Note: the PDK is modified. The flow below ran on IHP SG13G2 with a modified .lib file, in which the cells' delays, pin capacitances and power were randomly rescaled. The results are therefore not those of the original IHP SG13G2. The other PDK files (.lef, .gds, wire RC) are unchanged.

[config.mk]
export PLATFORM = ihp-sg13g2
export DESIGN_NAME = weight_tile_loader
export DESIGN_NICKNAME = d
export VERILOG_FILES = /design/src/rtl/accel_pkg.sv /design/src/rtl/weight_skew_line.sv /design/src/rtl/weight_tile_loader.sv
export SDC_FILE = /design/constraint.sdc
export NUM_CORES = 1
export LEC_CHECK = 0
export ABC_AREA = 1
export BUFFER_PORTS_ARGS = -buffer_cell sg13g2_buf_2
export CAP_MARGIN = 40
export CORE_MARGIN = 20
export CORE_UTILIZATION = 44
export CTS_CLUSTER_DIAMETER = 40
export DETAILED_ROUTE_END_ITERATION = 16
export GPL_ROUTABILITY_DRIVEN = 1
export LIB_FILES = /design/modified/sg13g2_stdcell_typ_1p20V_25C.lib
export PLACE_DENSITY = 0.7
export SYNTH_ARGS = -nofsm -noshare
export SYNTH_HDL_FRONTEND = slang
export SYNTH_SLANG_ARGS = --single-unit
[constraint.sdc]
create_clock -name clk -period 1.3 [get_ports clk]
set_input_delay 0.13 -clock clk [delete_from_list [all_inputs] [get_ports clk]]
set_output_delay 0.13 -clock clk [all_outputs]
set_load 0.01 [all_outputs]
[src/rtl/accel_pkg.sv]
// Shared types and sizing helpers for the weight-load path of the PE array.
//  loader_state_e : weight_tile_loader FSM encoding
//  DW_DEF         : default signed weight width
//  ROW_CNT_W/COL_CNT_W : counter widths for the default 8x8 array
//  cnt_w()        : counter width for an arbitrary count, never narrower than 1 bit
package accel_pkg;

   typedef enum logic [1:0] {IDLE, LOAD, DRAIN, DONE} loader_state_e;

   localparam int DW_DEF     = 8;
   localparam int N_ROWS_DEF = 8;
   localparam int N_COLS_DEF = 8;
   localparam int ROW_CNT_W  = $clog2(N_ROWS_DEF);
   localparam int COL_CNT_W  = $clog2(N_COLS_DEF);

   function automatic int cnt_w(input int n);
      return (n > 1) ? $clog2(n) : 1;
   endfunction

endpackage

[src/rtl/weight_skew_line.sv]
// Fixed-depth shift register that delays one column's weight so it meets the
// load_weight ripple at the matching PE. Shifts every cycle, no enable.
//  clk : clock
//  rst : synchronous active-high reset, clears every stage
//  d   : signed weight entering the line
//  q   : signed weight leaving the last stage (DEPTH cycles later)
module weight_skew_line #(
   parameter int DEPTH = 1,
   parameter int DW    = 8
) (
   input  logic                 clk,
   input  logic                 rst,
   input  logic signed [DW-1:0] d,
   output logic signed [DW-1:0] q
);

   logic signed [DW-1:0] stage_p [DEPTH];

   always_ff @(posedge clk) begin
      if (rst) begin
         for (int i = 0; i < DEPTH; i++) stage_p[i] <= '0;
      end else begin
         stage_p[0] <= d;
         for (int i = 1; i < DEPTH; i++) stage_p[i] <= stage_p[i-1];
      end
   end

   assign q = stage_p[DEPTH-1];

endmodule

[src/rtl/weight_tile_loader.sv]
// Loads one weight tile into the weight-stationary PE array, one row per
// valid/ready beat. Pulses the accepted row's left-edge load_weight and drives
// each column bus skewed by its column index so the data meets the 1-cycle/PE
// load_weight ripple. compute_inhibit keeps MAC enable off while any PE loads.
//  clk             : clock
//  rst             : synchronous active-high reset
//  start           : begin a tile (honoured only when idle)
//  w_valid/w_ready : weight row handshake
//  w_data          : weight row, element c at [c*DW +: DW], signed
//  load_row        : one-hot row load pulse to PE(r,0).load_weight
//  b_col           : per-column weight bus to b_in of every PE in column c
//  compute_inhibit : high from the cycle after start through the done cycle
//  busy            : FSM not idle
//  done            : one-cycle pulse once the whole tile is resident
module weight_tile_loader
   import accel_pkg::*;
#(
   parameter int N_ROWS = 8,
   parameter int N_COLS = 8,
   parameter int DW     = DW_DEF
) (
   input  logic                   clk,
   input  logic                   rst,
   input  logic                   start,
   input  logic                   w_valid,
   output logic                   w_ready,
   input  logic [N_COLS*DW-1:0]   w_data,
   output logic [N_ROWS-1:0]      load_row,
   output logic [N_COLS*DW-1:0]   b_col,
   output logic                   compute_inhibit,
   output logic                   busy,
   output logic                   done
);

   localparam int RCW = cnt_w(N_ROWS);
   localparam int DCW = cnt_w(N_COLS);

   loader_state_e  state;
   logic [RCW-1:0] row_cnt;
   logic [DCW-1:0] drain_cnt;
   logic           accept;

   // w_ready is a registered copy of (state == LOAD), so this is the beat qualifier
   assign accept = w_valid & w_ready;

   // Column skew: column c sees its element c+1 cycles after the accept,
   // exactly when the load_weight ripple reaches PE(r,c). Idle cycles shift in 0.
   for (genvar c = 0; c < N_COLS; c++) begin : g_col
      logic signed [DW-1:0] line_in;
      logic signed [DW-1:0] line_out;

      assign line_in = accept ? w_data[c*DW +: DW] : '0;

      weight_skew_line #(
         .DEPTH (c + 1),
         .DW    (DW)
      ) u_line (
         .clk (clk),
         .rst (rst),
         .d   (line_in),
         .q   (line_out)
      );

      assign b_col[c*DW +: DW] = line_out;
   end

   always_ff @(posedge clk) begin
      if (rst) begin
         state           <= IDLE;
         row_cnt         <= '0;
         drain_cnt       <= '0;
         load_row        <= '0;
         w_ready         <= 1'b0;
         busy            <= 1'b0;
         compute_inhibit <= 1'b0;
         done            <= 1'b0;
      end else begin
         // Row pulse lands one cycle after the accept, aligned with column 0's data
         load_row <= accept ? (N_ROWS'(1) << row_cnt) : '0;
         done     <= 1'b0;

         case (state)
            IDLE: begin
               if (start) begin
                  state           <= LOAD;
                  row_cnt         <= '0;
                  w_ready         <= 1'b1;
                  busy            <= 1'b1;
                  compute_inhibit <= 1'b1;
               end
            end

            LOAD: begin
               if (accept) begin
                  if (row_cnt == RCW'(N_ROWS - 1)) begin
                     state     <= DRAIN;
                     row_cnt   <= '0;
                     drain_cnt <= '0;
                     w_ready   <= 1'b0;
                  end else begin
                     row_cnt <= row_cnt + 1'b1;
                  end
               end
            end

            // Wait for the last row to ripple out to the far column
            DRAIN: begin
               drain_cnt <= drain_cnt + 1'b1;
               if (drain_cnt == DCW'(N_COLS - 1)) begin
                  state <= DONE;
                  done  <= 1'b1;
               end
            end

            DONE: begin
               state           <= IDLE;
               busy            <= 1'b0;
               compute_inhibit <= 1'b0;
            end

            default: begin
               state           <= IDLE;
               w_ready         <= 1'b0;
               busy            <= 1'b0;
               compute_inhibit <= 1'b0;
            end
         endcase
      end
   end

endmodule

[ihp-sg13g2_excerpts/config.mk]
# Some lines of ihp-sg13g2/config.mk
# The design's config.mk overrides what is set with ?=.
export DONT_USE_CELLS += \
sg13g2_lgcp_1 \
sg13g2_sighold \
sg13g2_slgcp_1 \
sg13g2_dfrbp_2
export CORE_MARGIN ?= 17.5
export PLACE_DENSITY ?= 0.65
export MIN_ROUTING_LAYER    ?= Metal2
export MAX_ROUTING_LAYER    ?= Metal5
[ihp-sg13g2_excerpts/tech.lef]
# Some lines of ihp-sg13g2/lef/sg13g2_tech.lef
LAYER Metal1
  TYPE ROUTING ;
  DIRECTION HORIZONTAL ;
  PITCH 0.42 ;
  WIDTH 0.16 ;
END Metal1
LAYER Metal2
  TYPE ROUTING ;
  DIRECTION VERTICAL ;
  PITCH 0.48 ;
  WIDTH 0.20 ;
END Metal2
LAYER Metal3
  TYPE ROUTING ;
  DIRECTION HORIZONTAL ;
  PITCH 0.42 ;
  WIDTH 0.20 ;
END Metal3
LAYER Metal4
  TYPE ROUTING ;
  DIRECTION VERTICAL ;
  PITCH 0.48 ;
  WIDTH 0.20 ;
END Metal4
LAYER Metal5
  TYPE ROUTING ;
  DIRECTION HORIZONTAL ;
  PITCH 0.42 ;
  WIDTH 0.20 ;
END Metal5
# Some lines of ihp-sg13g2/lef/sg13g2_stdcell.lef
SITE CoreSite
  CLASS CORE ;
  SIZE 0.48 BY 3.78 ;
END CoreSite
[ihp-sg13g2_excerpts/setRC.tcl]
# Some lines of ihp-sg13g2/setRC.tcl
# Resistance in kohm and capacitance in pF, per um of wire. Final timing uses extracted values instead.
set_layer_rc -layer Metal2 -resistance 2.53519E-03 -capacitance 1.69121E-04
set_layer_rc -layer Metal3 -resistance 1.54329E-03 -capacitance 1.82832E-04
set_layer_rc -layer Metal4 -resistance 6.31424E-04 -capacitance 1.66454E-04
set_layer_rc -layer Metal5 -resistance 6.84051E-04 -capacitance 8.57431E-05
set_wire_rc -signal -resistance 2.07259E-03 -capacitance 1.73072E-04
set_wire_rc -clock -resistance 2.48603E-03 -capacitance 1.44812E-04
[ihp-sg13g2_excerpts/modified/cells.lib]
/* Modified .lib (not the original IHP SG13G2 values) */
/* Excerpt of the modified library that the flow read. Cells: for some kinds of gate, the type with
   the most total area after synthesis of the first run. It also covers part of the worst setup path
   after layout of the first run. Some of that path's arcs have their delay table, with only the
   index points near the path's slews and loads. Further tables are examples, with their first few
   index points only. Other cells, attributes and tables are omitted. */
/* /design/modified/sg13g2_stdcell_typ_1p20V_25C.lib (modified) */
library (sg13g2_stdcell_typ_1p20V_25C) {
  delay_model : table_lookup;
  capacitive_load_unit (1,pf);
  leakage_power_unit : "1pW";
  time_unit : "1ns";
  voltage_unit : "1V";
  nom_voltage : 1.2;
  power_lut_template (POWER_7x7ds1) {
    variable_1 : input_transition_time;
    variable_2 : total_output_net_capacitance;
  }
  lu_table_template (TIMING_DELAY_7x7ds1) {
    variable_1 : input_net_transition;
    variable_2 : total_output_net_capacitance;
  }
  power_lut_template (passive_POWER_7x1ds1) {
    variable_1 : input_transition_time;
  }
  cell (sg13g2_a21oi_1) {
    area : 9.072;
    cell_leakage_power : 114.477;
    pin (Y) {
      direction : "output";
      function : "!((A1*A2)+B1)";
      max_capacitance : 0.3;
      timing () {
        related_pin : "A1";
        timing_sense : negative_unate;
        timing_type : combinational;
        cell_rise (TIMING_DELAY_7x7ds1) {
          index_1 ("0.0186, 0.0966, 0.174");
          index_2 ("0.001, 0.0234, 0.039");
          values ( \
            "0.0492557, 0.187638, 0.282173", \
            "0.0762802, 0.22172, 0.3167", \
            "0.0910734, 0.250375, 0.346563" \
          );
        }
      }
    }
    pin (A1) {
      direction : "input";
      capacitance : 0.00415921;
    }
    pin (A2) {
      direction : "input";
      capacitance : 0.0042083;
    }
    pin (B1) {
      direction : "input";
      capacitance : 0.00397204;
    }
  }
  cell (sg13g2_and2_1) {
    area : 9.072;
    cell_leakage_power : 144.491;
    pin (X) {
      direction : "output";
      function : "(A*B)";
      max_capacitance : 0.3;
      timing () {
        related_pin : "A";
        timing_sense : positive_unate;
        timing_type : combinational;
        cell_rise (TIMING_DELAY_7x7ds1) {
          index_1 ("0.0186, 0.0966");
          index_2 ("0.001, 0.0234");
          values ( \
            "0.102098, 0.208026", \
            "0.15167, 0.259097" \
          );
        }
      }
    }
    pin (A) {
      direction : "input";
      capacitance : 0.00333075;
    }
    pin (B) {
      direction : "input";
      capacitance : 0.00332232;
    }
  }
  cell (sg13g2_buf_1) {
    area : 7.2576;
    cell_leakage_power : 103.698;
    pin (X) {
      direction : "output";
      function : "A";
      max_capacitance : 0.3;
      internal_power () {
        related_pin : "A";
        rise_power (POWER_7x7ds1) {
          index_1 ("0.0186, 0.0966, 0.174");
          index_2 ("0.001, 0.0234");
          values ( \
            "0.00668587, 0.00716557", \
            "0.00636837, 0.00676156", \
            "0.00641282, 0.00670126" \
          );
        }
      }
    }
    pin (A) {
      direction : "input";
      capacitance : 0.00269343;
    }
  }
  cell (sg13g2_buf_16) {
    area : 45.36;
    pin (X) {
      direction : "output";
      function : "A";
      max_capacitance : 4.8;
      timing () {
        related_pin : "A";
        timing_sense : positive_unate;
        timing_type : combinational;
        cell_fall (TIMING_DELAY_7x7ds1) {
          index_1 ("0.0186, 0.0966, 0.174, 0.3294");
          index_2 ("0.001, 0.3744, 0.624");
          values ( \
            "0.0934219, 0.191749, 0.244662", \
            "0.148232, 0.248474, 0.301257", \
            "0.184624, 0.287888, 0.340848", \
            "0.237262, 0.34769, 0.40079" \
          );
        }
      }
    }
    pin (A) {
      direction : "input";
      capacitance : 0.0202894;
    }
  }
  cell (sg13g2_dfrbpq_1) {
    area : 48.9888;
    cell_leakage_power : 423.728;
    pin (Q) {
      direction : "output";
      function : "IQ";
      max_capacitance : 0.3;
    }
    pin (CLK) {
      direction : "input";
      capacitance : 0.0034898;
      internal_power () {
        rise_power (passive_POWER_7x1ds1) {
          index_1 ("0.0186, 0.0966");
          values ( \
            "0.00806416, 0.00778216" \
          );
        }
      }
    }
    pin (D) {
      direction : "input";
      capacitance : 0.00178872;
    }
    pin (RESET_B) {
      direction : "input";
      capacitance : 0.00640919;
    }
    ff (IQ,IQN) {
      clear : "RESET_B'";
      clocked_on : "CLK";
      next_state : "D";
    }
  }
  cell (sg13g2_dfrbpq_2) {
    area : 50.8032;
    pin (Q) {
      direction : "output";
      function : "IQ";
      max_capacitance : 0.6;
      timing () {
        related_pin : "CLK";
        timing_sense : non_unate;
        timing_type : rising_edge;
        cell_rise (TIMING_DELAY_7x7ds1) {
          index_1 ("0.0186, 0.0966, 0.174");
          index_2 ("0.001, 0.0468");
          values ( \
            "0.221072, 0.315803", \
            "0.270637, 0.365356", \
            "0.304544, 0.399242" \
          );
        }
      }
    }
    pin (CLK) {
      direction : "input";
      capacitance : 0.00350162;
    }
    pin (D) {
      direction : "input";
      capacitance : 0.00179333;
    }
    pin (RESET_B) {
      direction : "input";
      capacitance : 0.00646471;
    }
    ff (IQ,IQN) {
      clear : "RESET_B'";
      clocked_on : "CLK";
      next_state : "D";
    }
  }
  cell (sg13g2_inv_1) {
    area : 5.4432;
    cell_leakage_power : 57.9629;
    pin (Y) {
      direction : "output";
      function : "!(A)";
      max_capacitance : 0.3;
    }
    pin (A) {
      direction : "input";
      capacitance : 0.00312552;
    }
  }
  cell (sg13g2_inv_4) {
    area : 10.8864;
    pin (Y) {
      direction : "output";
      function : "!(A)";
      max_capacitance : 1.2;
      timing () {
        related_pin : "A";
        timing_sense : negative_unate;
        timing_type : combinational;
        cell_fall (TIMING_DELAY_7x7ds1) {
          index_1 ("0.174, 0.3294");
          index_2 ("0.001, 0.0936");
          values ( \
            "0.0658909, 0.250185", \
            "0.0822604, 0.334051" \
          );
        }
      }
    }
    pin (A) {
      direction : "input";
      capacitance : 0.012231;
    }
  }
  cell (sg13g2_nand2_1) {
    area : 7.2576;
    cell_leakage_power : 125.118;
    pin (Y) {
      direction : "output";
      function : "!(A*B)";
      max_capacitance : 0.3;
    }
    pin (A) {
      direction : "input";
      capacitance : 0.00354969;
    }
    pin (B) {
      direction : "input";
      capacitance : 0.00366309;
    }
  }
  cell (sg13g2_nand2_2) {
    area : 10.8864;
    pin (Y) {
      direction : "output";
      function : "!(A*B)";
      max_capacitance : 0.6;
      timing () {
        related_pin : "A";
        timing_sense : negative_unate;
        timing_type : combinational;
        cell_fall (TIMING_DELAY_7x7ds1) {
          index_1 ("0.0186, 0.0966");
          index_2 ("0.001, 0.0468");
          values ( \
            "0.0458023, 0.212004", \
            "0.0802959, 0.28031" \
          );
        }
      }
    }
    pin (A) {
      direction : "input";
      capacitance : 0.00687769;
    }
    pin (B) {
      direction : "input";
      capacitance : 0.00702715;
    }
  }
  cell (sg13g2_nor2_2) {
    area : 10.8864;
    pin (Y) {
      direction : "output";
      function : "!(A+B)";
      max_capacitance : 0.3;
      timing () {
        related_pin : "B";
        timing_sense : negative_unate;
        timing_type : combinational;
        cell_rise (TIMING_DELAY_7x7ds1) {
          index_1 ("0.0186, 0.0966");
          index_2 ("0.0234, 0.039");
          values ( \
            "0.152948, 0.223262", \
            "0.205193, 0.277085" \
          );
        }
      }
    }
    pin (A) {
      direction : "input";
      capacitance : 0.00632562;
    }
    pin (B) {
      direction : "input";
      capacitance : 0.00610871;
    }
  }
  cell (sg13g2_nor2b_1) {
    area : 9.072;
    cell_leakage_power : 181.059;
    pin (Y) {
      direction : "output";
      function : "!(A+!B_N)";
      max_capacitance : 0.3;
      internal_power () {
        related_pin : "B_N";
        rise_power (POWER_7x7ds1) {
          index_1 ("0.0186, 0.0966, 0.174");
          index_2 ("0.001, 0.0234, 0.039");
          values ( \
            "0.00384194, 0.00398922, 0.0039787", \
            "0.00375421, 0.00394273, 0.00402522", \
            "0.00372485, 0.003898, 0.00390401" \
          );
        }
      }
    }
    pin (A) {
      direction : "input";
      capacitance : 0.00318659;
    }
    pin (B_N) {
      direction : "input";
      capacitance : 0.00246986;
    }
  }
  cell (sg13g2_nor2b_2) {
    area : 12.7008;
    pin (Y) {
      direction : "output";
      function : "!(A+!B_N)";
      max_capacitance : 0.6;
      timing () {
        related_pin : "A";
        timing_sense : negative_unate;
        timing_type : combinational;
        cell_rise (TIMING_DELAY_7x7ds1) {
          index_1 ("0.0186, 0.0966");
          index_2 ("0.001, 0.0468");
          values ( \
            "0.0473117, 0.257054", \
            "0.0790102, 0.311454" \
          );
        }
      }
    }
    pin (A) {
      direction : "input";
      capacitance : 0.0061821;
    }
    pin (B_N) {
      direction : "input";
      capacitance : 0.00292171;
    }
  }
  cell (sg13g2_o21ai_1) {
    area : 9.072;
    cell_leakage_power : 112.71;
    pin (Y) {
      direction : "output";
      function : "!((A1+A2)*B1)";
      max_capacitance : 0.3;
      timing () {
        related_pin : "A1";
        timing_sense : negative_unate;
        timing_type : combinational;
        cell_rise (TIMING_DELAY_7x7ds1) {
          index_1 ("0.0186, 0.0966");
          index_2 ("0.001, 0.0234, 0.039");
          values ( \
            "0.0661731, 0.221391, 0.327674", \
            "0.0943948, 0.253472, 0.360035" \
          );
        }
      }
    }
    pin (A1) {
      direction : "input";
      capacitance : 0.00313554;
    }
    pin (A2) {
      direction : "input";
      capacitance : 0.00310676;
    }
    pin (B1) {
      direction : "input";
      capacitance : 0.00298496;
    }
  }
  cell (sg13g2_or3_2) {
    area : 14.5152;
    cell_leakage_power : 199.35;
    pin (X) {
      direction : "output";
      function : "(A+B+C)";
      max_capacitance : 0.6;
      timing () {
        related_pin : "A";
        timing_sense : positive_unate;
        timing_type : combinational;
        cell_rise (TIMING_DELAY_7x7ds1) {
          index_1 ("0.0186, 0.0966");
          index_2 ("0.001, 0.0468");
          values ( \
            "0.0685112, 0.136276", \
            "0.108785, 0.1772" \
          );
        }
      }
    }
    pin (A) {
      direction : "input";
      capacitance : 0.0026374;
    }
    pin (B) {
      direction : "input";
      capacitance : 0.00257197;
    }
    pin (C) {
      direction : "input";
      capacitance : 0.00244464;
    }
  }
  cell (sg13g2_tiehi) {
    area : 7.2576;
    cell_leakage_power : 76.6473;
    pin (L_HI) {
      direction : "output";
      function : "1";
    }
  }
  cell (sg13g2_xnor2_1) {
    area : 14.5152;
    cell_leakage_power : 190.872;
    pin (Y) {
      direction : "output";
      function : "!(A^B)";
      max_capacitance : 0.3;
      timing () {
        related_pin : "A";
        timing_sense : non_unate;
        timing_type : combinational;
        cell_rise (TIMING_DELAY_7x7ds1) {
          index_1 ("0.0186, 0.0966, 0.174");
          index_2 ("0.001, 0.0234");
          values ( \
            "0.0772425, 0.264709", \
            "0.116352, 0.310388", \
            "0.140647, 0.349841" \
          );
        }
      }
    }
    pin (A) {
      direction : "input";
      capacitance : 0.00747698;
    }
    pin (B) {
      direction : "input";
      capacitance : 0.00676745;
    }
  }
}
# results with the modified .lib
**Cells and area after synthesis of the first run, for the excerpt's cell types**

Instances and area:

| cell | count | area (um^2) |
|---|---|---|
| dfrbpq_1 | 307 | 15039.6 |
| nor2b_1 | 285 | 2585.5 |
| buf_1 | 46 | 333.8 |
| o21ai_1 | 12 | 108.9 |
| a21oi_1 | 10 | 90.7 |
| inv_1 | 12 | 65.3 |
| nor2b_2 | 5 | 63.5 |
| nand2_1 | 5 | 36.3 |
| inv_4 | 2 | 21.8 |
| or3_2 | 1 | 14.5 |
| xnor2_1 | 1 | 14.5 |
| nand2_2 | 1 | 10.9 |
| nor2_2 | 1 | 10.9 |
| and2_1 | 1 | 9.1 |
| tiehi | 1 | 7.3 |
| types not in the excerpt (9) | 48 | 520.7 |
| total | 738 | 18933.3 |

**Slew, load and delay along the final worst setup path of the first run**

Loads are pin plus wire capacitance. Wire resistance can move a delay away from a plain table lookup.

- Kind: register to register
- Launch clock arrival: 0.5535 ns

Arcs:

| cell | pins | edges | input wire delay (ns) | input transition (ns) | fanout | output load (pF) | arc delay (ns) |
|---|---|---|---|---|---|---|---|
| dfrbpq_2 | CLK to Q | rise to rise | 0.0000 | 0.0408 | 2 | 0.0135 | 0.2611 |
| nand2_2 | A to Y | rise to fall | 0.0001 | 0.0540 | 2 | 0.0137 | 0.1116 |
| nor2_2 | B to Y | fall to rise | 0.0002 | 0.0924 | 3 | 0.0292 | 0.2285 |
| inv_4 | A to Y | rise to fall | 0.0007 | 0.2130 | 3 | 0.0489 | 0.1734 |
| buf_16 | A to X | fall to fall | 0.0007 | 0.1340 | 8 | 0.1012 | 0.1912 |
| buf_16 | A to X | fall to fall | 0.0049 | 0.0561 | 5 | 0.0327 | 0.1281 |
| nor2b_2 | A to Y | fall to rise | 0.0004 | 0.0342 | 1 | 0.0134 | 0.1118 |

- Arrival: 1.7666 ns
- Data required time: 1.6763 ns
- Path slack: -0.0902 ns

# results with the modified .lib
==> flow_metrics.env, run 1 <==
export IMPL_ys_types=24
export IMPL_ys_warn_count=4
export IMPL_clk_pin_slew_ns=0.05
export IMPL_area_growth_pct=45.1
export IMPL_crit_arrival_ns=1.77
export IMPL_grt_total_usage_pct=5.57
export IMPL_syn_inst=738
export IMPL_clockBufferDepth=3
export IMPL_drcViolationCount=0
export IMPL_diodes=0
export IMPL_vdd_drop_max_mv=17.2
export IMPL_ys_ff_latch=307
export IMPL_maxCapViolations=0
export IMPL_start_kind="flop"
export IMPL_drv_slew=0
export IMPL_grt_pass1_vias=5919
export IMPL_final_nets=1395
export IMPL_firstDrtPassIters=4
export IMPL_slew_headroom_pct=88.7
export IMPL_yosys_top_cells_area="dfrbpq_1 79%, nor2b_1 14%, buf_1 1.8%"
export IMPL_vias=5507
export IMPL_setup_viol=66
export IMPL_powerDensity_nw_per_um2=843
export IMPL_port_buffers=143
export IMPL_synth_top_area_share_pct=79.4
export IMPL_path_delay_family="buffers and inverters"
export IMPL_rsz0062_at_grt="yes"
export IMPL_rows=54
export IMPL_critPathKind="flop to flop"
export IMPL_path_max_fanout=8
export IMPL_crit_slowest_cell="dfrbpq_2"
export IMPL_required_ns=1.68
export IMPL_crit_top_cell="buf_16"
export IMPL_htree_levels=3
export IMPL_status="finished, violations left"
export IMPL_clk_latency_ns=0.56
export IMPL_tightest_slew_ns=0.283
export IMPL_start_util_pct=44.8
export IMPL_cpPeakStageDelay_ns=0.26
export IMPL_violations="setup timing"
export IMPL_antenna_found_initial=0
export IMPL_syn_area_um2=18900
export IMPL_synth_seq_area_share_pct=79.4
export IMPL_gr_total_overflow=0
export IMPL_die_x_um=247
export IMPL_dieHeight_um=247
export IMPL_timing_final_crit_period_ns=1.39
export IMPL_cp_cell_sequence="nand2_2 -> nor2_2 -> inv_4 -> buf_16 -> buf_16 -> nor2b_2"
export IMPL_drt_initial_drc_count=168
export IMPL_cts_buffers=60
export IMPL_yosys_area_top_type="dfrbpq_1"
export IMPL_cts_root_buffer="buf_8"
export IMPL_tapCellCount=0
export IMPL_core_um2=42200
export IMPL_detailed_place_hpwl_um=17000
export IMPL_fin_skew_ns=0.0134
export IMPL_synth_ff_type="dfrbpq_1"
export IMPL_yosysMostFrequentCell="dfrbpq_1"
export IMPL_pre_cts_ws_ns=-0.369
export IMPL_timing_final_crit_share_pct=107
export IMPL_clkSinkCount=307
export IMPL_worst_slack_ns=-0.0902
export IMPL_vias_per_cell=4.03
export IMPL_hold_path_class="input pin to flop"
export IMPL_drt_total_wl_um=25500
export IMPL_place_area_um2=22500
export IMPL_io_pins=144
export IMPL_place_inst=1191
export IMPL_drv_fanout=0
export IMPL_wl_per_cell_um=18.6
export IMPL_dieArea_um2=61200
export IMPL_leakage_nw=1390
export IMPL_max_clock_freq_mhz=719
export IMPL_yosys_top_cells_count="307 x dfrbpq_1, 285 x nor2b_1, 46 x buf_1"
export IMPL_crit_buf_inv=3
export IMPL_worst_setup_path_end_kind="flop"
export IMPL_finalInstanceArea_um2=27500
export IMPL_drive_above_1_share_pct=22.5
export IMPL_synth_area_per_cell_um2=25.7
export IMPL_ant_nets=0
export IMPL_gp_congestion=0.500
export IMPL_final_hold_violation_count=0
export IMPL_tritoncts="done"
export IMPL_grt_pass1_wl_um=39700
export IMPL_fin_cells=1367
export IMPL_grt_start_max_net_pins=9
stage by stage:
step	setup TNS (ns)	util (%)	hold WS [ns]	power, mW
after floorplan	0	-	0.267	9.96
after global placement	-0.804	53.4	0.351	10.2
after detailed placement	-6.67	53.4	0.352	10.2
after CTS	-4.42	64.4	0.00461	23.3
after global routing	-10.03	65.0	0.00651	23.8
final	-3.40	65.0	0.0375	23.2
routing by layer:
layer   routed length, µm  global-route usage, %  vias to the layer above  share of wire [%]
Metal4                874                  0.356                        0                3.4
Metal3               8000                   6.77                       65                 31
Metal5                  0                      0                        -                  0
Metal2              16600                   16.3                     2022                 65
Metal1                  -                      -                     3420                  -
final cells by class:
type | count | area [µm²]
inverter | 14 | 88.9
fill | 1863 | 14800
tie | 307 | 2230
clock inverter | 21 | 140
clock buffer | 81 | 3200
sequential | 307 | 15000
multi-input combinational | 343 | 3230
timing repair buffer | 294 | 3540
where the power goes:
| group | total [mW] | internal [mW] | switching [mW] |
|---|---|---|---|
| clock network | 12.9 | 9.19 | 3.66 |
| registers | 9.46 | 9.42 | 0.0382 |
| logic | 0.845 | 0.445 | 0.400 |
| total | 23.2 | 19.1 | 4.10 |
cells in the final DEF, fill, tap and decap left out, types with 12 or more instances in the layout:
master / synthesis / final
o21ai_1: 12 / 12
nor2b_2: 5 / 22
inv_1: 12 / 22
tiehi: 1 / 307
dfrbpq_1: 307 / 304
buf_1: 46 / 52
nor2b_1: 285 / 268
dlygate4sd3_1: 0 / 66
buf_8: 6 / 35
buf_16: 0 / 67
buf_2: 20 / 153
timing repair:
item,CTS,global route
hold endpoints to repair,64,2
setup buffers,2,6
endpoints found under the setup margin,62,81
hold buffers,64,2
pin swaps,1,8
resized for setup,20,38
logic make-up (layout without fill, tap and decap cells):
family / count (synthesis) / count (layout) / synth area share (%)
flops: 307 / 307 / 79.4
compound gates: 23 / 23 / 1.12
buf+inv: 87 / 410 / 4.01
other cells: 1 / 307 / 0.0383
simple gates: 319 / 319 / 15.3
xor+xnor: 1 / 1 / 0.0767
path summary, 6_finish.rpt:
kind / from / slack, ns / to / cells after the start
max: w_ready / -0.09 / g_col[0].u_line.stage_p[0][4] / 6
min: rst / 0.04 / g_col[2].u_line.stage_p[0][18] / 3
min reg2reg: g_col[6].u_line.stage_p[2][0] / 0.36 / g_col[6].u_line.stage_p[3][0] / 1
max reg2reg: w_ready / -0.09 / g_col[0].u_line.stage_p[0][4] / 6
flip-flops by register name, summed over array words and instances, names as in the netlist:
register and count:
g_col.u_line.stage_p 288, load_row 8, drain_cnt 3, row_cnt 3, state 2, busy 1
done 1, w_ready 1
worst reg2reg max path: stages, from the launching register on:
cell	delay, ns
dfrbpq_2	0.26
nand2_2	0.11
nor2_2	0.23
inv_4	0.17
buf_16	0.19
buf_16	0.13
nor2b_2	0.11
No activity file was read; power rests on OpenSTA's default activity.
==> inputs of run 2 (changes only) <==
--- a/config.mk
+++ b/config.mk
@@ -14,7 +14,8 @@
 export DETAILED_ROUTE_END_ITERATION = 16
 export GPL_ROUTABILITY_DRIVEN = 1
 export LIB_FILES = /design/modified/sg13g2_stdcell_typ_1p20V_25C.lib
-export PLACE_DENSITY = 0.7
+export PLACE_DENSITY = 0.69
 export SYNTH_ARGS = -nofsm -noshare
 export SYNTH_HDL_FRONTEND = slang
+export SYNTH_HIERARCHICAL = 1
 export SYNTH_SLANG_ARGS = --single-unit
# results with the modified .lib
==> run 2 against run 1 <==
  * The run ends with fanout limit, setup timing unresolved
  * Fmax decreased by 3.4%
  * Cell area increased by 13%
  * Worst setup slack worse by 0.049 ns
  * Largest cell class unchanged
  * Synthesized cell count grew 49%
  * Largest power group unchanged
  * Highest routed layer unchanged
  * Sequential cell count unchanged
  * Sequential power hardly changed
  * Clock-buffer cell count is 9 higher
  * Global-route usage up 0.23 points
  * Utilization decreased by 1.8 points
  * Via count grew 28%
==> flow_metrics.env, run 2 <==
export IMPL_synth_ff_type="dfrbpq_1"
export IMPL_yosys_top_cells_count="307 x dfrbpq_1, 297 x inv_1, 221 x nor2_2"
export IMPL_metal4_length_um=575
export IMPL_grt_pass1_vias=7492
export IMPL_top_register="g_col.u_line/stage_p"
export IMPL_largest_register_ffs=288
export IMPL_drt_initial_drc_count=266
export IMPL_tns_ns=-2.81
export IMPL_leakage_nw=1690
export IMPL_critPathKind="flop to flop"
export IMPL_r2r_end="row_cnt[1]"
export IMPL_clkSinkCount=307
export IMPL_grt_pass1_wl_um=47700
export IMPL_rrSetupSlack_ns=-0.14
export IMPL_final_hold_violation_count=0
export IMPL_ys_types=23
export IMPL_synth_seq_area_share_pct=67.5
export IMPL_slew_headroom_pct=86.4
export IMPL_reg_top3="g_col.u_line/stage_p (288), load_row (8)"
export IMPL_pre_cts_ws_ns=-0.462
export IMPL_routed_wl_metal3_um=12100
export IMPL_detailed_place_hpwl_um=20000
export IMPL_pwr_share_seq_pct=36.4
export IMPL_holdPathStages=3
export IMPL_antenna_found_initial=0
export IMPL_required_ns=1.79
export IMPL_violations="fanout limit, setup timing"
export IMPL_ys_warn_count=15
export IMPL_clk_pin_slew_ns=0.04
export IMPL_timing_final_crit_period_ns=1.44
export IMPL_core_um2=49300
export IMPL_crit_arrival_ns=1.93
export IMPL_grt_total_usage_pct=5.80
export IMPL_synth_top_area_share_pct=67.5
export IMPL_yosys_top_cells_area="dfrbpq_1 67%, nor2_2 11%, inv_1 7.3%"
export IMPL_yosysMostFrequentCell="dfrbpq_1"
export IMPL_layout_commonest_cell="tiehi"
export IMPL_die_x_um=265
export IMPL_maxCapViolations=0
export IMPL_p_int_mw=21.2
export IMPL_finalInstanceArea_um2=31200
export IMPL_timing_final_crit_share_pct=111
export IMPL_fin_util_pct=63.3
export IMPL_tapCellCount=0
export IMPL_clk_latency_ns=0.67
export IMPL_worst_setup_path_end_kind="flop"
export IMPL_cp_startpoint="w_ready"
export IMPL_regArea_um2=15100
export IMPL_path_max_fanout=4
export IMPL_synth_area_per_cell_um2=20.2
export IMPL_powerDensity_nw_per_um2=836
export IMPL_vias=7071
export IMPL_p_comb_share_pct=4.3
export IMPL_cts_buffers=79
export IMPL_holdPathEnd="state[0]"
export IMPL_drcViolationCount=0
export IMPL_drv_fanout=1
export IMPL_ant_nets=0
export IMPL_fin_skew_ns=0.0171
export IMPL_yosys_area_top_type="dfrbpq_1"
export IMPL_worst_slack_ns=-0.139
export IMPL_gp_congestion=0.562
export IMPL_ys_ff_latch=307
export IMPL_start_kind="flop"
export IMPL_port_buffers=143
export IMPL_vdd_drop_max_mv=21.7
export IMPL_start_util_pct=45.2
export IMPL_hold_path_class="input pin to flop"
export IMPL_final_nets=1778
export IMPL_clockBufferDepth=3
export IMPL_rr_startpoint="w_ready"
export IMPL_place_area_um2=25200
export IMPL_setup_viol=52
export IMPL_metal2_length_um=18100
export IMPL_r2r_cells=7
export IMPL_firstDrtPassIters=4
export IMPL_grt_start_max_net_pins=17
export IMPL_p_switching_mw=4.79
export IMPL_area_growth_pct=39.8
export IMPL_p_sw_share_pct=18.4
export IMPL_drive_above_1_share_pct=34.7
export IMPL_cts_root_buffer="buf_8"
export IMPL_syn_area_um2=22300
export IMPL_fill_cells=2313
export IMPL_drt_total_wl_um=30800
export IMPL_tightest_slew_ns=0.342
export IMPL_hold_worst_slack_ns=0.0923
export IMPL_vias_per_cell=4.04
export IMPL_gr_total_overflow=0
export IMPL_syn_inst=1101
export IMPL_drv_slew=0
export IMPL_multi_input_area_um2=4120
export IMPL_rsz0062_at_grt="yes"
export IMPL_io_pins=144
export IMPL_status="finished, violations left"
export IMPL_hold_start="rst"
export IMPL_clkPwrFrac_pct=59.3
export IMPL_tritoncts="done"
export IMPL_rows=58
export IMPL_wl_per_cell_um=17.6
export IMPL_dieArea_um2=70200
export IMPL_max_clock_freq_mhz=695
export IMPL_dieHeight_um=265
export IMPL_diodes=0
export IMPL_htree_levels=4
export IMPL_mostFrequentLayoutCells="307 x tiehi, 300 x dfrbpq_1, 290 x inv_1, 237 x nor2_2, 154 x buf_2"
## run 2: changes by cell type after synthesis, moves of 3 or more
cell	delta
inv_1	+285
nor2b_1	-221
nor2_2	+220
nor2_1	+68
buf_16	+25
buf_2	-19
tiehi	+8
nor2b_2	-5
buf_8	-4
nand3_1	+4
buf_4	+3
inv_2	+3
## run 2: how the worst max path moves through the flow
stage	endpoint	slack, ns	cells past startpoint
finish	row_cnt[1]	-0.14	7
global route	load_row[4]	-0.23	5
CTS	row_cnt[1]	-0.11	7
detailed placement	g_col[5].u_line/stage_p[0][1]	-0.46	7
global placement	load_row[5]	-0.16	4
floorplan	g_col[1].u_line/stage_p[0][4]	0.002	6
## run 2: what timing repair did
action                     4_1_cts  5_1_grt
setup endpoints to repair       73       85
pin swaps                        7        9
setup buffers                    5        3
hold buffers                    68        0
hold endpoints to repair        68        0
gates resized for setup         33       78
## run 2: cells by family after synthesis
| logic type | after synthesis | share of synthesized area (%) |
|---|---|---|
| buffers and inverters | 380 | 14.5 |
| XOR/XNOR | 1 | 0.0651 |
| AO/OA/AOI/OAI | 22 | 0.912 |
| flip-flops | 307 | 67.5 |
| other | 9 | 0.293 |
| AND/OR/NAND/NOR | 382 | 16.7 |
## run 2: power groups by stage
stage,Clock (mW),Sequential (mW),Combinational [mW]
after global placement,0,9.58,0.758
after detailed placement,0,9.58,0.773
after floorplan,0,9.58,0.631
final,15.4,9.48,1.13
after global routing,16.1,9.48,1.22
after CTS,15.6,9.47,0.999
## run 2: area by class of cell
class,count,area share (%)
flip-flops and latches,307,48.3
multi-input cells,405,13.2
repair buffers,309,12.7
clock buffers,90,12.4
tie cells,307,7.15
inverters,301,5.42
clock inverters,31,0.716
## run 2: worst max-delay path: stages (launching register included)
cell	delay, ns
dfrbpq_2	0.25
nand2_2	0.14
buf_8	0.20
buf_8	0.13
o21ai_1	0.15
buf_2	0.22
o21ai_1	0.08
a21oi_1	0.09
## run 2: per-stage QoR
step           total power, mW  instances
2_1_floorplan             10.2       1399
3_3_place_gp              10.3       1553
3_5_place_dp              10.4       1554
4_1_cts                   26.1       1747
5_1_grt                   26.8       1750
6_report                  26.0       1750
## run 2: metal layers
layer / vias to the layer above / global-route usage (%) / part of all wire [%]
Metal1: 4254 / - / -
Metal2: 2749 / 15.1 / 59
Metal3: 68 / 8.72 / 39
Metal4: 0 / 0.0990 / 1.9
Metal5: - / 0 / 0
==> inputs of run 3 (changes only) <==
--- a/config.mk
+++ b/config.mk
@@ -9,12 +9,12 @@
 export BUFFER_PORTS_ARGS = -buffer_cell sg13g2_buf_2
 export CAP_MARGIN = 40
 export CORE_MARGIN = 20
-export CORE_UTILIZATION = 44
+export CORE_UTILIZATION = 52
 export CTS_CLUSTER_DIAMETER = 40
 export DETAILED_ROUTE_END_ITERATION = 16
 export GPL_ROUTABILITY_DRIVEN = 1
 export LIB_FILES = /design/modified/sg13g2_stdcell_typ_1p20V_25C.lib
-export PLACE_DENSITY = 0.69
+export PLACE_DENSITY = 0.79
 export SYNTH_ARGS = -nofsm -noshare
 export SYNTH_HDL_FRONTEND = slang
 export SYNTH_HIERARCHICAL = 1
# results with the modified .lib
==> run 3 against run 2 <==
  * The flow finishes with violations (setup timing)
  * Die area fell by 13%
  * Sequential cell count did not move
  * Clock power fell by 18%
  * Largest power group unchanged
  * Critical path type unchanged
  * Worst hold slack improved by 0.024 ns
  * Worst setup slack got worse by 0.033 ns
  * Critical path depth did not move
  * Power fell by 10%
  * Cell count fell by 1.9%
  * Largest cell class unchanged
  * Cell area fell by 2.4%
==> flow_metrics.env, run 3 (same netlist as run 2, synthesis figures left out) <==
export IMPL_required_ns=1.67
export IMPL_drt_total_wl_um=33500
export IMPL_grt_pass1_wl_um=49900
export IMPL_grt_use_metal2_pct=19.7
export IMPL_drt_initial_drc_count=392
export IMPL_fin_util_pct=72.2
export IMPL_maxCapViolations=0
export IMPL_place_inst=1545
export IMPL_vias_per_cell=4.26
export IMPL_tns_ns=-6.26
export IMPL_reg_top3="g_col.u_line/stage_p (288), load_row (8)"
export IMPL_clk_pin_slew_ns=0.04
export IMPL_mostFrequentLayoutCells="307 x tiehi, 305 x dfrbpq_1, 270 x inv_1, 241 x nor2_2, 154 x buf_2"
export IMPL_total_power_mw=23.3
export IMPL_max_clock_freq_mhz=679
export IMPL_worst_slack_ns=-0.173
export IMPL_powerDensity_nw_per_um2=767
export IMPL_hold_worst_slack_ns=0.116
export IMPL_status="finished, violations left"
export IMPL_setup_viol=72
export IMPL_finalInstanceArea_um2=30400
export IMPL_final_nets=1746
export IMPL_dieArea_um2=61000
export IMPL_path_max_fanout=8
export IMPL_layout_commonest_cell="tiehi"
export IMPL_htree_levels=3
export IMPL_tightest_slew_ns=0.371
export IMPL_gr_max_usage_layer="Metal2"
export IMPL_violations="setup timing"
export IMPL_clkSinkCount=307
export IMPL_top_register="g_col.u_line/stage_p"
export IMPL_leakage_nw=1180
export IMPL_fill_cells=1695
export IMPL_core_um2=42100
export IMPL_start_kind="flop"
export IMPL_pre_cts_ws_ns=-0.258
export IMPL_port_buffers=143
export IMPL_fin_cells=1717
export IMPL_tritoncts="done"
export IMPL_drcViolationCount=0
export IMPL_grt_total_usage_pct=6.98
export IMPL_ant_nets=0
export IMPL_rsz0062_at_grt="yes"
export IMPL_place_area_um2=25300
export IMPL_timing_final_crit_period_ns=1.47
export IMPL_drive_above_1_share_pct=35.8
export IMPL_wl_per_cell_um=19.5
export IMPL_largest_register_ffs=288
export IMPL_antenna_found_initial=0
export IMPL_metal4_usage_pct=0.328
export IMPL_slew_headroom_pct=85.2
export IMPL_gp_congestion=0.559
export IMPL_crit_arrival_ns=1.84
export IMPL_fin_skew_ns=0.0140
export IMPL_worst_setup_path_end_kind="flop"
export IMPL_cts_buffers=59
export IMPL_vdd_drop_max_mv=20.0
export IMPL_detailed_place_hpwl_um=19700
export IMPL_final_hold_violation_count=0
export IMPL_vias=7307
export IMPL_diodes=0
export IMPL_timing_final_crit_share_pct=113
export IMPL_tapCellCount=0
export IMPL_clk_latency_ns=0.56
export IMPL_grt_pass1_vias=7430
export IMPL_rows=54
export IMPL_cts_root_buffer="buf_8"
export IMPL_gr_total_overflow=0
export IMPL_area_growth_pct=36.5
export IMPL_grtUsagemetal3_pct=9.16
export IMPL_firstDrtPassIters=4
export IMPL_clockBufferDepth=3
export IMPL_grt_start_max_net_pins=9
export IMPL_dieHeight_um=247
export IMPL_start_util_pct=52.9
export IMPL_drv_slew=0
export IMPL_critPathKind="flop to flop"
export IMPL_die_x_um=247
export IMPL_drv_fanout=0
export IMPL_io_pins=144
export IMPL_hold_path_class="input pin to flop"
-- run 3: worst paths after layout --
kind                            startpoint                        endpoint  slack [ns]  cells after the start
max reg2reg                        w_ready   g_col[0].u_line/stage_p[0][6]       -0.17                      7
max                                w_ready   g_col[0].u_line/stage_p[0][6]       -0.17                      7
min reg2reg  g_col[5].u_line/stage_p[0][8]  g_col[5].u_line/stage_p[0][16]        0.36                      2
min                                    rst                    drain_cnt[0]        0.12                      4
-- run 3: per-layer routing --
layer | vias up | part of all wire [%] | wire (µm)
Metal1 | 4183 | - | -
Metal2 | 2954 | 61 | 20500
Metal3 | 168 | 35 | 11700
Metal4 | 2 | 3.8 | 1290
Metal5 | - | 0.0090 | 3
-- run 3: worst max-delay path, stage by stage (launching register included) --
cell and delay [ns]:
dfrbpq_2 0.28, nand2_2 0.17, buf_8 0.22, buf_16 0.15
buf_16 0.12, nor2b_1 0.11, inv_1 0.11, nor2_1 0.12
-- run 3: timing repair --
action / 4_1_cts / 5_1_grt
setup buffers: 7 / 5
setup endpoints to repair: 74 / 79
hold buffers: 64 / 0
resized for setup: 33 / 101
endpoints found under the hold margin: 64 / 0
pin swaps: 6 / 7
-- run 3: final cells by class --
cell class	instances	area, µm²	share of cell area (%)
clock buffer	76	3100	10.2
clock inverter	24	180	0.591
inverter	301	1720	5.65
multi-input combinational	405	4150	13.7
sequential	307	15000	49.5
tie	307	2230	7.33
timing repair buffer	297	3990	13.1
-- run 3: power breakdown --
part,internal [mW],total (mW),switching [mW]
clock,8.97,12.7,3.71
combinational,0.581,1.18,0.603
sequential,9.41,9.46,0.0427
total,19.0,23.3,4.36
